===== src/rtl/sync_regarb_pkg.sv =====
// Shared definitions for the sync config-register arbiter.
//   - FSM state encoding (IDLE, ACCESS, ACK)
//   - requester port ids (PORT_A = host bridge, PORT_B = sync sequencer)
//   - default widths, consistent with the sync block's register bank
package sync_regarb_pkg;

    localparam int unsigned DW_DEF   = 16;
    localparam int unsigned AW_DEF   = 3;
    localparam int unsigned NREG_DEF = 8;

    typedef enum logic [1:0] {
        IDLE   = 2'd0,
        ACCESS = 2'd1,
        ACK    = 2'd2
    } state_t;

    localparam logic PORT_A = 1'b0;
    localparam logic PORT_B = 1'b1;

endpackage


===== src/rtl/sync_rr_arb2.sv =====
// Two-input round-robin grant for shared sync resources.
//   clk, rst_n      : clock, async active-low reset
//   req_a, req_b    : pending requests
//   upd, upd_port   : strobe recording upd_port as the last-served port
//   gnt_valid_c     : some request is pending (combinational)
//   gnt_port_c      : port to grant now (combinational)
module sync_rr_arb2
    import sync_regarb_pkg::*;
(
    input  logic clk,
    input  logic rst_n,
    input  logic req_a,
    input  logic req_b,
    input  logic upd,
    input  logic upd_port,
    output logic gnt_valid_c,
    output logic gnt_port_c
);

    logic rr_last;

    // Last-served port; reset to B so A wins the first tie.
    always_ff @(posedge clk or negedge rst_n) begin
        if (!rst_n) begin
            rr_last <= PORT_B;
        end else if (upd) begin
            rr_last <= upd_port;
        end
    end

    // A lone request wins outright; on a tie the port not served last wins.
    always_comb begin
        gnt_valid_c = req_a | req_b;
        if (req_a && req_b) begin
            gnt_port_c = ~rr_last;
        end else if (req_a) begin
            gnt_port_c = PORT_A;
        end else begin
            gnt_port_c = PORT_B;
        end
    end

endmodule


===== src/rtl/sync_reg_arbiter.sv =====
// Arbitrates the sync config register bank between port A (host bridge)
// and port B (sync sequencer). One transaction per IDLE->ACCESS->ACK pass.
//   clk, rst_n              : clock, async active-low reset
//   a_/b_ req, we, addr     : request, write/read, register address
//   a_/b_ wdata             : write data
//   a_/b_ ack, rdata        : one-cycle completion pulse, read data
//   reg_we, reg_wdata       : one-hot bank write enable, broadcast data
//   reg_rdata               : flattened bank contents, reg i at [i*DW +: DW]
//   busy                    : FSM outside IDLE
// Optional (macro SYNC_REGARB_ERR_EN): a_err/b_err pulse with ack on an
// out-of-range address, err_sticky holds until reset.
module sync_reg_arbiter
    import sync_regarb_pkg::*;
#(
    parameter int unsigned DW   = DW_DEF,
    parameter int unsigned NREG = NREG_DEF,
    parameter int unsigned AW   = AW_DEF
) (
    input  logic               clk,
    input  logic               rst_n,
    input  logic               a_req,
    input  logic               a_we,
    input  logic [AW-1:0]      a_addr,
    input  logic [DW-1:0]      a_wdata,
    output logic               a_ack,
    output logic [DW-1:0]      a_rdata,
    input  logic               b_req,
    input  logic               b_we,
    input  logic [AW-1:0]      b_addr,
    input  logic [DW-1:0]      b_wdata,
    output logic               b_ack,
    output logic [DW-1:0]      b_rdata,
    output logic [NREG-1:0]    reg_we,
    output logic [DW-1:0]      reg_wdata,
    input  logic [NREG*DW-1:0] reg_rdata,
    output logic               busy
`ifdef SYNC_REGARB_ERR_EN
    ,
    output logic               a_err,
    output logic               b_err,
    output logic               err_sticky
`endif
);

    state_t          state, state_nxt;
    logic            gnt_valid_c, gnt_port_c;
    logic            load, rr_upd;
    logic            lat_port, lat_we;
    logic [AW-1:0]   lat_addr;
    logic            sel_we, sel_oor;
    logic [AW-1:0]   sel_addr;
    logic [DW-1:0]   sel_wdata;
    logic [DW-1:0]   rd_sel;
    logic [NREG-1:0] reg_we_nxt;
    logic            a_ack_nxt, b_ack_nxt;
    logic [DW-1:0]   a_rdata_nxt, b_rdata_nxt;

    sync_rr_arb2 u_arb (
        .clk         (clk),
        .rst_n       (rst_n),
        .req_a       (a_req),
        .req_b       (b_req),
        .upd         (rr_upd),
        .upd_port    (lat_port),
        .gnt_valid_c (gnt_valid_c),
        .gnt_port_c  (gnt_port_c)
    );

    // Fields of the port being granted this cycle.
    assign sel_we    = (gnt_port_c == PORT_A) ? a_we    : b_we;
    assign sel_addr  = (gnt_port_c == PORT_A) ? a_addr  : b_addr;
    assign sel_wdata = (gnt_port_c == PORT_A) ? a_wdata : b_wdata;
    assign sel_oor   = (32'(sel_addr) >= NREG);

    // Read-back mux; an address with no bank register reads as zero.
    always_comb begin
        rd_sel = '0;
        for (int unsigned i = 0; i < NREG; i++) begin
            if (lat_addr == AW'(i)) begin
                rd_sel = reg_rdata[i*DW +: DW];
            end
        end
    end

    // Next-state and next-output logic; every output is registered below.
    always_comb begin
        state_nxt   = state;
        load        = 1'b0;
        rr_upd      = 1'b0;
        reg_we_nxt  = '0;
        a_ack_nxt   = 1'b0;
        b_ack_nxt   = 1'b0;
        a_rdata_nxt = a_rdata;
        b_rdata_nxt = b_rdata;
        case (state)
            IDLE: begin
                if (gnt_valid_c) begin
                    load      = 1'b1;
                    state_nxt = ACCESS;
                    if (sel_we && !sel_oor) begin
                        reg_we_nxt = NREG'(1) << sel_addr;
                    end
                end
            end
            ACCESS: begin
                rr_upd    = 1'b1;
                state_nxt = ACK;
                if (lat_port == PORT_A) begin
                    a_ack_nxt = 1'b1;
                    if (!lat_we) a_rdata_nxt = rd_sel;
                end else begin
                    b_ack_nxt = 1'b1;
                    if (!lat_we) b_rdata_nxt = rd_sel;
                end
            end
            ACK: begin
                state_nxt = IDLE;
            end
            default: begin
                state_nxt = IDLE;
            end
        endcase
    end

    // State, latched request and registered outputs.
    always_ff @(posedge clk or negedge rst_n) begin
        if (!rst_n) begin
            state     <= IDLE;
            lat_port  <= PORT_A;
            lat_we    <= 1'b0;
            lat_addr  <= '0;
            reg_wdata <= '0;
            reg_we    <= '0;
            a_ack     <= 1'b0;
            b_ack     <= 1'b0;
            a_rdata   <= '0;
            b_rdata   <= '0;
            busy      <= 1'b0;
        end else begin
            state   <= state_nxt;
            reg_we  <= reg_we_nxt;
            a_ack   <= a_ack_nxt;
            b_ack   <= b_ack_nxt;
            a_rdata <= a_rdata_nxt;
            b_rdata <= b_rdata_nxt;
            busy    <= (state_nxt != IDLE);
            if (load) begin
                lat_port  <= gnt_port_c;
                lat_we    <= sel_we;
                lat_addr  <= sel_addr;
                reg_wdata <= sel_wdata;
            end
        end
    end

`ifdef SYNC_REGARB_ERR_EN
    logic lat_oor;
    assign lat_oor = (32'(lat_addr) >= NREG);

    // Error pulses line up with ack; sticky flag survives until reset.
    always_ff @(posedge clk or negedge rst_n) begin
        if (!rst_n) begin
            a_err      <= 1'b0;
            b_err      <= 1'b0;
            err_sticky <= 1'b0;
        end else begin
            a_err <= (state == ACCESS) && lat_oor && (lat_port == PORT_A);
            b_err <= (state == ACCESS) && lat_oor && (lat_port == PORT_B);
            if ((state == ACCESS) && lat_oor) err_sticky <= 1'b1;
        end
    end
`endif

endmodule


===== config.mk =====
export PLATFORM = ihp-sg13g2
export DESIGN_NAME = sync_reg_arbiter
export DESIGN_NICKNAME = d
export VERILOG_FILES = /design/src/rtl/sync_regarb_pkg.sv /design/src/rtl/sync_rr_arb2.sv /design/src/rtl/sync_reg_arbiter.sv
export SDC_FILE = /design/constraint.sdc
export NUM_CORES = 1
export LEC_CHECK = 0
export BUFFER_PORTS_ARGS = -buffer_cell sg13g2_buf_4
export CAP_MARGIN = 20
export CORE_ASPECT_RATIO = 1.2
export CORE_MARGIN = 20
export CORE_UTILIZATION = 48
export DETAILED_ROUTE_END_ITERATION = 7
export PLACE_DENSITY = 0.83
export RECOVER_POWER = 100
export SYNTH_ARGS = -nofsm -noshare
export SYNTH_HDL_FRONTEND = slang
export SYNTH_HIERARCHICAL = 1
export SYNTH_SLANG_ARGS = --single-unit

===== constraint.sdc =====
create_clock -name clk -period 1.4 [get_ports clk]
set_input_delay 0.21 -clock clk [delete_from_list [all_inputs] [get_ports clk]]
set_output_delay 0.21 -clock clk [all_outputs]
set_load 0.01 [all_outputs]

==> results of run 1 <==
==> where the power goes <==
part | total [mW] | internal [mW] | switching [mW]
clock | 1.46 | 0.888 | 0.576
sequential | 3.93 | 3.64 | 0.286
combinational | 3.62 | 1.74 | 1.89
==> layout by cell type (no fill, tap or decap) <==
| cell | n |
|---|---|
| dlygate4sd2_1 | 10 |
| nor3_1 | 2 |
| nor2_1 | 63 |
| and2_1 | 14 |
| nand2b_1 | 4 |
| buf_2 | 5 |
| dfrbpq_1 | 67 |
| or2_1 | 1 |
| nand2_1 | 4 |
| nor2b_2 | 1 |
| buf_4 | 173 |
| inv_1 | 21 |
| buf_8 | 17 |
| mux2_1 | 56 |
| a21oi_2 | 1 |
| and4_1 | 8 |
| buf_1 | 109 |
| a22oi_1 | 27 |
| o21ai_1 | 7 |
| nor2_2 | 2 |
| a221oi_1 | 5 |
| a21oi_1 | 68 |
| nand3_1 | 11 |
| nor2b_1 | 42 |
| nand3b_1 | 3 |
==> flip-flops by register name, summed over array words and instances, names as in the netlist <==
signal	flops
reg_wdata	16
lat_port	1
b_rdata	16
reg_we	8
state	2
lat_addr	3
a_rdata	16
b_ack	1
busy	1
a_ack	1
u_arb/rr_last	1
lat_we	1
==> worst max path at each step <==
stage                              to  slack (ps)  cells past startpoint
after global placement    a_rdata[15]         210                      4
after floorplan            a_rdata[4]         400                      6
after global routing      b_rdata[10]           1                      6
after detailed placement  b_rdata[10]         100                      6
final                     b_rdata[10]          90                      6
after CTS                 b_rdata[10]          80                      6
==> cell type report <==
class / instances / area (sq um) / share of cell area (%)
flip-flops and latches: 67 / 3280 / 30.6
clock inverters: 13 / 70.8 / 0.660
multi-input cells: 319 / 3420 / 32.0
repair buffers: 297 / 3500 / 32.7
inverters: 8 / 43.5 / 0.406
clock buffers: 17 / 392 / 3.66
==> worst register-to-register path: stages, from the launching register on <==
cell and delay [ps]:
dfrbpq_1 250, buf_2 160, buf_1 170, mux2_1 190, a221oi_1 180, o21ai_1 120, mux2_1 140
==> per-stage QoR <==
step | area [sq um] | std cells | setup WS (ps)
finish | 10700 | 721 | 85.4
global route | 10700 | 721 | 1.01
CTS | 11100 | 721 | 83.9
detailed placement | 10600 | 691 | 104
global placement | 10600 | 691 | 213
floorplan | 7180 | 427 | 400
==> kinds of logic (layout without fill, tap and decap cells) <==
kind of cell           count (synthesis)  in the layout
AO/OA/AOI/OAI                        108            108
multiplexers                          56             56
flip-flops                            67             67
AND/OR/NAND/NOR                      155            155
buffers and inverters                 41            335
==> metal layers <==
layer / GRT usage, % / up-vias
Metal3: 18.0 / 127
Metal1: - / 2125
Metal2: 28.4 / 1937
Metal4: 0.969 / 4
Metal5: 0.199 / -
==> flow_metrics.py, run 1 <==
metrics = {
    "status": {
        "outcome": "finished, violations left",
        "failed_checks": "max-fanout violations",
    },
    "sta": {
        "period_minus_slack_ps": 1310,
        "setup_viol": 0,
        "timing.final.crit_share_pct": 93.9,
        "setup_tns_ps": 0,
        "slew_violations": 0,
        "max_freq_ghz": 0.761,
        "slew_headroom_pct": 88.9,
        "rsz0062_at_grt": "false",
        "drv_fanout": 1,
        "holdWs_ps": 99.7,
        "tightestPinTransition_ps": 278,
        "hold_violations": 0,
        "fin_worst_skew_ps": 4.47,
    },
    "critical_path": {
        "arrival_ps": 1530,
        "crit_top_cell": "mux2_1",
        "startpoint": "lat_addr[2]",
        "critPathKind": "reg2reg",
        "slowest_stage": "dfrbpq_1",
        "r2r-end": "b_rdata[10]",
        "reg2reg_slack_ps": 90,
        "cp-start-kind": "flip-flop",
        "max_stage_delay_ps": 250,
        "required_ps": 1610,
        "crit_chain": "buf_2 -> buf_1 -> mux2_1 -> a221oi_1 -> o21ai_1 -> mux2_1",
        "crit_fanout": 8,
        "path_delay_family": "buffers and inverters",
        "crit_buf_inv": 2,
        "reg2reg_depth": 6,
        "critPathCaptureType": "flip-flop",
        "rr_startpoint": "lat_addr[2]",
    },
    "yosys": {
        "synth_comb_area_leader": "simple AND/OR/NAND/NOR gates",
        "syn_inst": 427,
        "synth.top_cells.by_count": "68 x a21oi_1, 67 x dfrbpq_1, 62 x nor2_1",
        "synth_seq_area_share_pct": 45.7,
        "synth_top_area_share_pct": 45.7,
        "synth_ff_type": "dfrbpq_1",
        "synthMuxAreaShare_pct": 14.2,
        "yosysMostFrequentCell": "a21oi_1",
        "synth_xor_area_share_pct": 0,
        "yosys_register_bits": 67,
        "syn_area_per_cell_sq_um": 16.8,
        "ys_types": 25,
        "synth_top_cell_by_area": "dfrbpq_1",
        "synth_compound_area_share_pct": 14.8,
        "yosys.area_share.simple_pct": 18.8,
        "synth_fp_nets": 599,
        "ys_warn_count": 4,
        "syn_area_sq_um": 7180,
        "synth_area_leaders": "dfrbpq_1 46%, mux2_1 14%, a21oi_1 8.6%",
    },
    "detailed_routing": {
        "wl_metal2_mm": 11.1,
        "drt_pre_antenna_iters": 4,
        "routed_via_density": 5.82,
        "drt_iter0_markers": 193,
        "wl_per_cell_um": 31.2,
        "vias": 4193,
        "drcViolationCount": 0,
        "top_layer": "Metal5",
        "drtAntennaViolNets": 0,
        "routed_wl_mm": 22.5,
        "dr_wl_metal3_mm": 10.1,
        "route.metal4.wl_mm": 1.15,
    },
    "hold_path": {
        "min_path_type": "in2reg",
        "min_to": "reg_wdata[15]",
        "whs_path_depth": 3,
        "hp-start": "b_wdata[15]",
    },
    "floorplanning": {
        "pin_count": 231,
        "fp.dieW_um": 152,
        "tap_cells": 0,
        "coreArea_sq_um": 14300,
        "die-area_sq_um": 26400,
        "fp-row-count": 34,
        "start_util_pct": 50.2,
        "dieHeight_um": 174,
    },
    "power_and_ir_drop": {
        "p_per_area_nw_per_um2": 841,
        "peakVddDrop_v": 0.0122,
        "total_power_mw": 9.02,
        "leakage_nw": 319,
    },
    "final_layout": {
        "layout.nets": 882,
        "post-route-util_pct": 74.9,
        "areaGrowthSynthToFinish_pct": 49.2,
        "diodes": 0,
        "layout-drive-gt1-share_pct": 27.6,
        "fillCellCount": 646,
    },
    "place": {
        "hpwl_mm": 19.5,
        "gp_congestion": 0.642,
        "numPortBuffers": 230,
    },
    "job": {
        "maxCapViolCount": 0,
    },
    "global_route": {
        "antenna_found_initial": 0,
        "grt_pass1_vias": 4261,
        "track_usage_pct": 11.6,
        "grt_overflow": 0,
        "grt_max_degree": 17,
        "grt_pass1_wl_mm": 33.2,
    },
    "clocking": {
        "path_clk_slew_ps": 30,
        "cts-htree-levels": 4,
        "ctsHoldBuffers": 0,
        "cts.repair.resized": 0,
        "cts_root_buf": "buf_4",
        "clockBufferDepth": 2,
        "cts_sinks": 67,
        "cts_tree": "done",
        "postCtsSetupBuffers": 0,
        "cts_buffers": 17,
        "insertion_delay_ps": 330,
    },
}
(Power assumes the default switching activity.)
==> inputs of run 2 (changes only) <==
--- a/config.mk
+++ b/config.mk
@@ -7,8 +7,6 @@
 export LEC_CHECK = 0
 export BUFFER_PORTS_ARGS = -buffer_cell sg13g2_buf_4
 export CAP_MARGIN = 20
-export CORE_ASPECT_RATIO = 1.2
-export CORE_MARGIN = 20
 export CORE_UTILIZATION = 48
 export DETAILED_ROUTE_END_ITERATION = 7
 export PLACE_DENSITY = 0.83
==> run 2 against run 1 <==
  * Wire length shrank 2.1%
  * First-iteration DRC count is 39% higher
  * Highest routed layer is now Metal4
  * Die area down 6.2%
  * Sequential share of layout area is 0.088 points lower
  * Clock skew fell by 1.9 ps
  * The flow still finishes with violations (max-fanout violations)
  * Combinational power about the same
  * Critical path type unchanged
  * Utilization is 0.35 points higher
==> flow_metrics.py, run 2 (synthesized netlist as in run 1, its figures left out) <==
metrics = {
    "sta": {
        "timing.final.crit_share_pct": 92.5,
        "slew_violations": 0,
        "setup_tns_ps": 0,
        "tightestPinTransition_ps": 232,
        "drv_fanout": 1,
        "rsz0062_at_grt": "false",
        "setup_viol": 0,
        "fin_ws_ps": 105,
        "slew_headroom_pct": 90.7,
        "holdWs_ps": 94.6,
        "fin_worst_skew_ps": 2.61,
        "period_minus_slack_ps": 1290,
        "hold_violations": 0,
        "max_freq_ghz": 0.772,
    },
    "detailed_routing": {
        "drtAntennaViolNets": 0,
        "routed_wl_mm": 22.0,
        "drt_iter0_markers": 268,
        "routed_via_density": 5.76,
        "vias": 4144,
        "drt_pre_antenna_iters": 4,
        "drcViolationCount": 0,
        "wl_per_cell_um": 30.6,
    },
    "floorplanning": {
        "start_util_pct": 50.3,
        "fp-row-count": 31,
        "fp.dieW_um": 157,
        "tap_cells": 0,
        "die-area_sq_um": 24700,
        "coreArea_sq_um": 14300,
        "dieHeight_um": 157,
        "pin_count": 231,
    },
    "place": {
        "hpwl_mm": 19.0,
        "dp_cells": 689,
        "dp_slack_ps": 160,
        "numPortBuffers": 230,
        "placed_area_sq_um": 10700,
        "gp_congestion": 0.617,
    },
    "global_route": {
        "track_usage_pct": 12.0,
        "antenna_found_initial": 0,
        "grt_max_degree": 17,
        "grt_overflow": 0,
        "grt_pass1_vias": 4359,
        "grt_pass1_wl_mm": 32.4,
    },
    "critical_path": {
        "crit_fanout": 8,
        "crit_chain": "buf_8 -> buf_2 -> buf_8 -> mux2_1 -> a22oi_1 -> and2_1 -> a21oi_1",
        "slowest_stage": "dfrbpq_1",
        "crit_top_cell": "buf_8",
        "critPathCaptureType": "flip-flop",
        "max_stage_delay_ps": 290,
        "critPathKind": "reg2reg",
        "required_ps": 1600,
        "arrival_ps": 1500,
        "cp-start-kind": "flip-flop",
    },
    "status": {
        "failed_checks": "max-fanout violations",
        "outcome": "finished, violations left",
    },
    "clocking": {
        "cts.repair.resized": 0,
        "path_clk_slew_ps": 30,
        "cts_buffers": 17,
        "cts_sinks": 67,
        "clockBufferDepth": 2,
        "postCtsSetupBuffers": 0,
        "ctsHoldBuffers": 0,
        "cts_root_buf": "buf_4",
        "cts-htree-levels": 4,
        "cts_tree": "done",
        "insertion_delay_ps": 330,
    },
    "final_layout": {
        "layout-drive-gt1-share_pct": 27.7,
        "layout_commonest_cell": "buf_4",
        "layout.nets": 880,
        "stdcell_count": 719,
        "top_regs": "a_rdata (16), b_rdata (16), reg_wdata (16)",
        "layout_common_cells": "172 x buf_4, 104 x buf_1, 68 x a21oi_1",
        "areaGrowthSynthToFinish_pct": 49.6,
        "diodes": 0,
        "post-route-util_pct": 75.2,
        "final_cell_area_sq_um": 10700,
    },
    "power_and_ir_drop": {
        "leakage_nw": 318,
        "p_per_area_nw_per_um2": 840,
        "peakVddDrop_v": 0.0116,
        "total_power_mw": 9.02,
    },
    "job": {
        "maxCapViolCount": 0,
    },
    "hold_path": {
        "min_path_type": "in2reg",
    },
}
==> run 2: power by group <==
| group | internal, mW | total [mW] | switching [mW] |
|---|---|---|---|
| registers | 3.64 | 3.94 | 0.295 |
| logic | 1.78 | 3.64 | 1.86 |
| clock network | 0.888 | 1.45 | 0.561 |
==> run 2: worst paths after layout <==
check | depth (start not counted) | slack, ps | to | from
worst max-delay path | 7 | 110 | b_rdata[11] | lat_addr[2]
worst min register to register | 1 | 290 | busy | state[1]
max in group asynchronous | 3 | 680 | a_rdata[5] | rst_n
worst min-delay path | 3 | 90 | reg_wdata[9] | b_wdata[9]
min in group asynchronous | 1 | 160 | reg_wdata[11] | rst_n
worst max register to register | 7 | 110 | b_rdata[11] | lat_addr[2]
==> run 2: critical path: cells and delay by family (launching register included) <==
family | cells | cell delay, ps
buf+inv | 3 | 400
flops | 1 | 290
compound gates | 2 | 170
mux | 1 | 160
simple gates | 1 | 130
==> run 2: cell type report <==
type                       count  area [sq um]
fill                         626          3540
inverter                       8          43.5
multi-input combinational    319          3420
timing repair buffer         295          3530
sequential                    67          3280
clock inverter                13          70.8
clock buffer                  17           392
==> run 2: routing by layer <==
| metal | vias up | track usage [%] | part of all wire, % | routed length (um) |
|---|---|---|---|---|
| Metal5 | - | 0 | 0 | 0 |
| Metal4 | 0 | 0 | 2.8 | 624 |
| Metal3 | 94 | 18.8 | 45 | 9810 |
| Metal2 | 1923 | 30.3 | 53 | 11600 |
| Metal1 | 2127 | - | - | - |
==> inputs of run 3 (changes only) <==
--- a/config.mk
+++ b/config.mk
@@ -9,7 +9,7 @@
 export CAP_MARGIN = 20
 export CORE_UTILIZATION = 48
 export DETAILED_ROUTE_END_ITERATION = 7
-export PLACE_DENSITY = 0.83
+export PLACE_DENSITY = 0.91
 export RECOVER_POWER = 100
 export SYNTH_ARGS = -nofsm -noshare
 export SYNTH_HDL_FRONTEND = slang
==> constraint.sdc (replaced) <==
create_clock -name clk -period 1.4 [get_ports clk]
set_input_delay 0.28 -clock clk [delete_from_list [all_inputs] [get_ports clk]]
set_output_delay 0.28 -clock clk [all_outputs]
set_load 0.01 [all_outputs]
==> run 3 against run 2 <==
  * The run still ends with max-fanout violations unresolved
  * Setup slack better by 33 ps
  * Count of clock-buffer cells in the layout unchanged
  * Combinational power about the same
  * Largest cell class unchanged
==> flow_metrics.py, run 3 (synthesized netlist as in run 1, its figures left out) <==
metrics = {
    "detailed_routing": {
        "wl_metal2_mm": 11.8,
        "routed_via_density": 5.95,
        "drcViolationCount": 0,
        "drt_pre_antenna_iters": 4,
        "dr_wl_metal3_mm": 9.33,
        "vias": 4287,
        "routed_wl_mm": 22.1,
        "route.metal4.wl_um": 920,
        "drt_iter0_markers": 279,
        "wl_per_cell_um": 30.6,
        "drtAntennaViolNets": 0,
    },
    "power_and_ir_drop": {
        "leakage_nw": 323,
        "comb_power_share_pct": 40.1,
        "swShare_pct": 30.5,
        "pwr-share-clk_pct": 16.2,
        "p_int_mw": 6.29,
        "p_per_area_nw_per_um2": 841,
        "peakVddDrop_v": 0.0209,
        "p_sw_mw": 2.75,
        "seqPwrFrac_pct": 43.7,
    },
    "floorplanning": {
        "die-area_sq_um": 24700,
        "pin_count": 231,
        "tap_cells": 0,
        "coreArea_sq_um": 14300,
        "start_util_pct": 50.3,
        "fp.dieW_um": 157,
        "fp-row-count": 31,
        "dieHeight_um": 157,
    },
    "place": {
        "gp_congestion": 0.595,
        "numPortBuffers": 230,
        "placed_area_sq_um": 10600,
        "hpwl_mm": 18.9,
    },
    "clocking": {
        "cts-htree-levels": 4,
        "path_clk_slew_ps": 30,
        "cts_buffers": 17,
        "ctsHoldBuffers": 0,
        "cts_root_buf": "buf_4",
        "cts_tree": "done",
        "clockBufferDepth": 2,
        "insertion_delay_ps": 340,
        "cts_sinks": 67,
    },
    "final_layout": {
        "final_cell_area_sq_um": 10700,
        "areaGrowthSynthToFinish_pct": 49.6,
        "layout-drive-gt1-share_pct": 27.6,
        "layout_commonest_cell": "buf_4",
        "layout.nets": 882,
        "top_regs": "a_rdata (16), b_rdata (16), reg_wdata (16)",
        "diodes": 0,
        "fillCellCount": 600,
        "layout_common_cells": "171 x buf_4, 104 x buf_1, 68 x a21oi_1",
    },
    "critical_path": {
        "critPathKind": "reg2reg",
        "arrival_ps": 1470,
        "reg2reg_depth": 6,
        "required_ps": 1610,
        "rr_startpoint": "lat_addr[2]",
        "r2r-end": "a_rdata[9]",
        "crit_fanout": 8,
        "reg2reg_slack_ps": 140,
        "critPathCaptureType": "flip-flop",
        "cp-start-kind": "flip-flop",
    },
    "global_route": {
        "grt_overflow": 0,
        "antenna_found_initial": 0,
        "grt_pass1_vias": 4329,
        "track_usage_pct": 12.0,
        "grt_pass1_wl_mm": 32.8,
        "grt_max_degree": 17,
    },
    "sta": {
        "max_freq_ghz": 0.792,
        "holdWs_ps": 158,
        "tightestPinTransition_ps": 306,
        "period_minus_slack_ps": 1260,
        "setup_tns_ps": 0,
        "hold_violations": 0,
        "drv_fanout": 1,
        "timing.final.crit_share_pct": 90.1,
        "fin_worst_skew_ps": 11.2,
        "rsz0062_at_grt": "false",
        "slew_headroom_pct": 87.8,
        "setup_viol": 0,
        "slew_violations": 0,
    },
    "hold_path": {
        "min_path_type": "in2reg",
        "hp-start": "b_wdata[8]",
        "whs_path_depth": 3,
        "min_to": "reg_wdata[8]",
    },
    "status": {
        "failed_checks": "max-fanout violations",
        "outcome": "finished, violations left",
    },
    "job": {
        "maxCapViolCount": 0,
    },
}
[run 3: timing repair]
item / 4_1_cts / 5_1_grt
endpoints found under the setup margin: 0 / 2
setup buffers: 0 / 0
gates resized for setup: 0 / 1
[run 3: final cells by class]
type / instances / area [sq um] / area share (%)
Sequential cell: 67 / 3280 / 30.5
Inverter: 8 / 43.5 / 0.405
Clock inverter: 13 / 70.8 / 0.658
Multi-Input combinational cell: 319 / 3430 / 31.9
Clock buffer: 17 / 392 / 3.65
Timing Repair Buffer: 297 / 3530 / 32.9
[run 3: layer usage]
metal	part of all wire, %	vias to the layer above	track usage (%)
Metal2	54	2011	31.7
Metal3	42	144	17.6
Metal1	-	2132	-
Metal4	4.2	0	0.312
Metal5	0	-	0
[run 3: worst max path at each step]
stage	startpoint	to	slack, ps	cells past startpoint
2_1_floorplan	lat_addr[2]	a_rdata[4]	400	6
3_3_place_gp	lat_addr[0]	a_rdata[14]	120	6
3_5_place_dp	lat_addr[0]	a_rdata[14]	100	6
4_1_cts	lat_addr[0]	b_rdata[2]	100	6
5_1_grt	lat_addr[2]	b_rdata[9]	50	6
6_report	lat_addr[2]	a_rdata[9]	140	6
[run 3: power by group through the flow]
stage               Clock (mW)  Sequential [mW]  Combinational [mW]
detailed placement           0             4.02                3.91
CTS                       1.48             4.00                3.94
finish                    1.46             3.95                3.62
global placement             0             3.98                3.80
floorplan                    0             4.02                2.26
global route              1.58             4.01                3.96
[run 3: metrics by stage]
stage / setup WS, ps / util [%] / cells / total power, mW
detailed placement: 103 / 74.3 / 691 / 7.93
global placement: 123 / 74.3 / 691 / 7.78
global route: 45.6 / 75.2 / 721 / 9.56
floorplan: 400 / - / 427 / 6.29
finish: 138 / 75.2 / 721 / 9.04
CTS: 102 / 77.6 / 721 / 9.42
[run 3: critical path: stages, from the launching register on]
cell      delay, ps
dfrbpq_1        250
buf_2           180
buf_2           180
mux2_1          200
a22oi_1          90
and2_1          150
a21oi_1          80
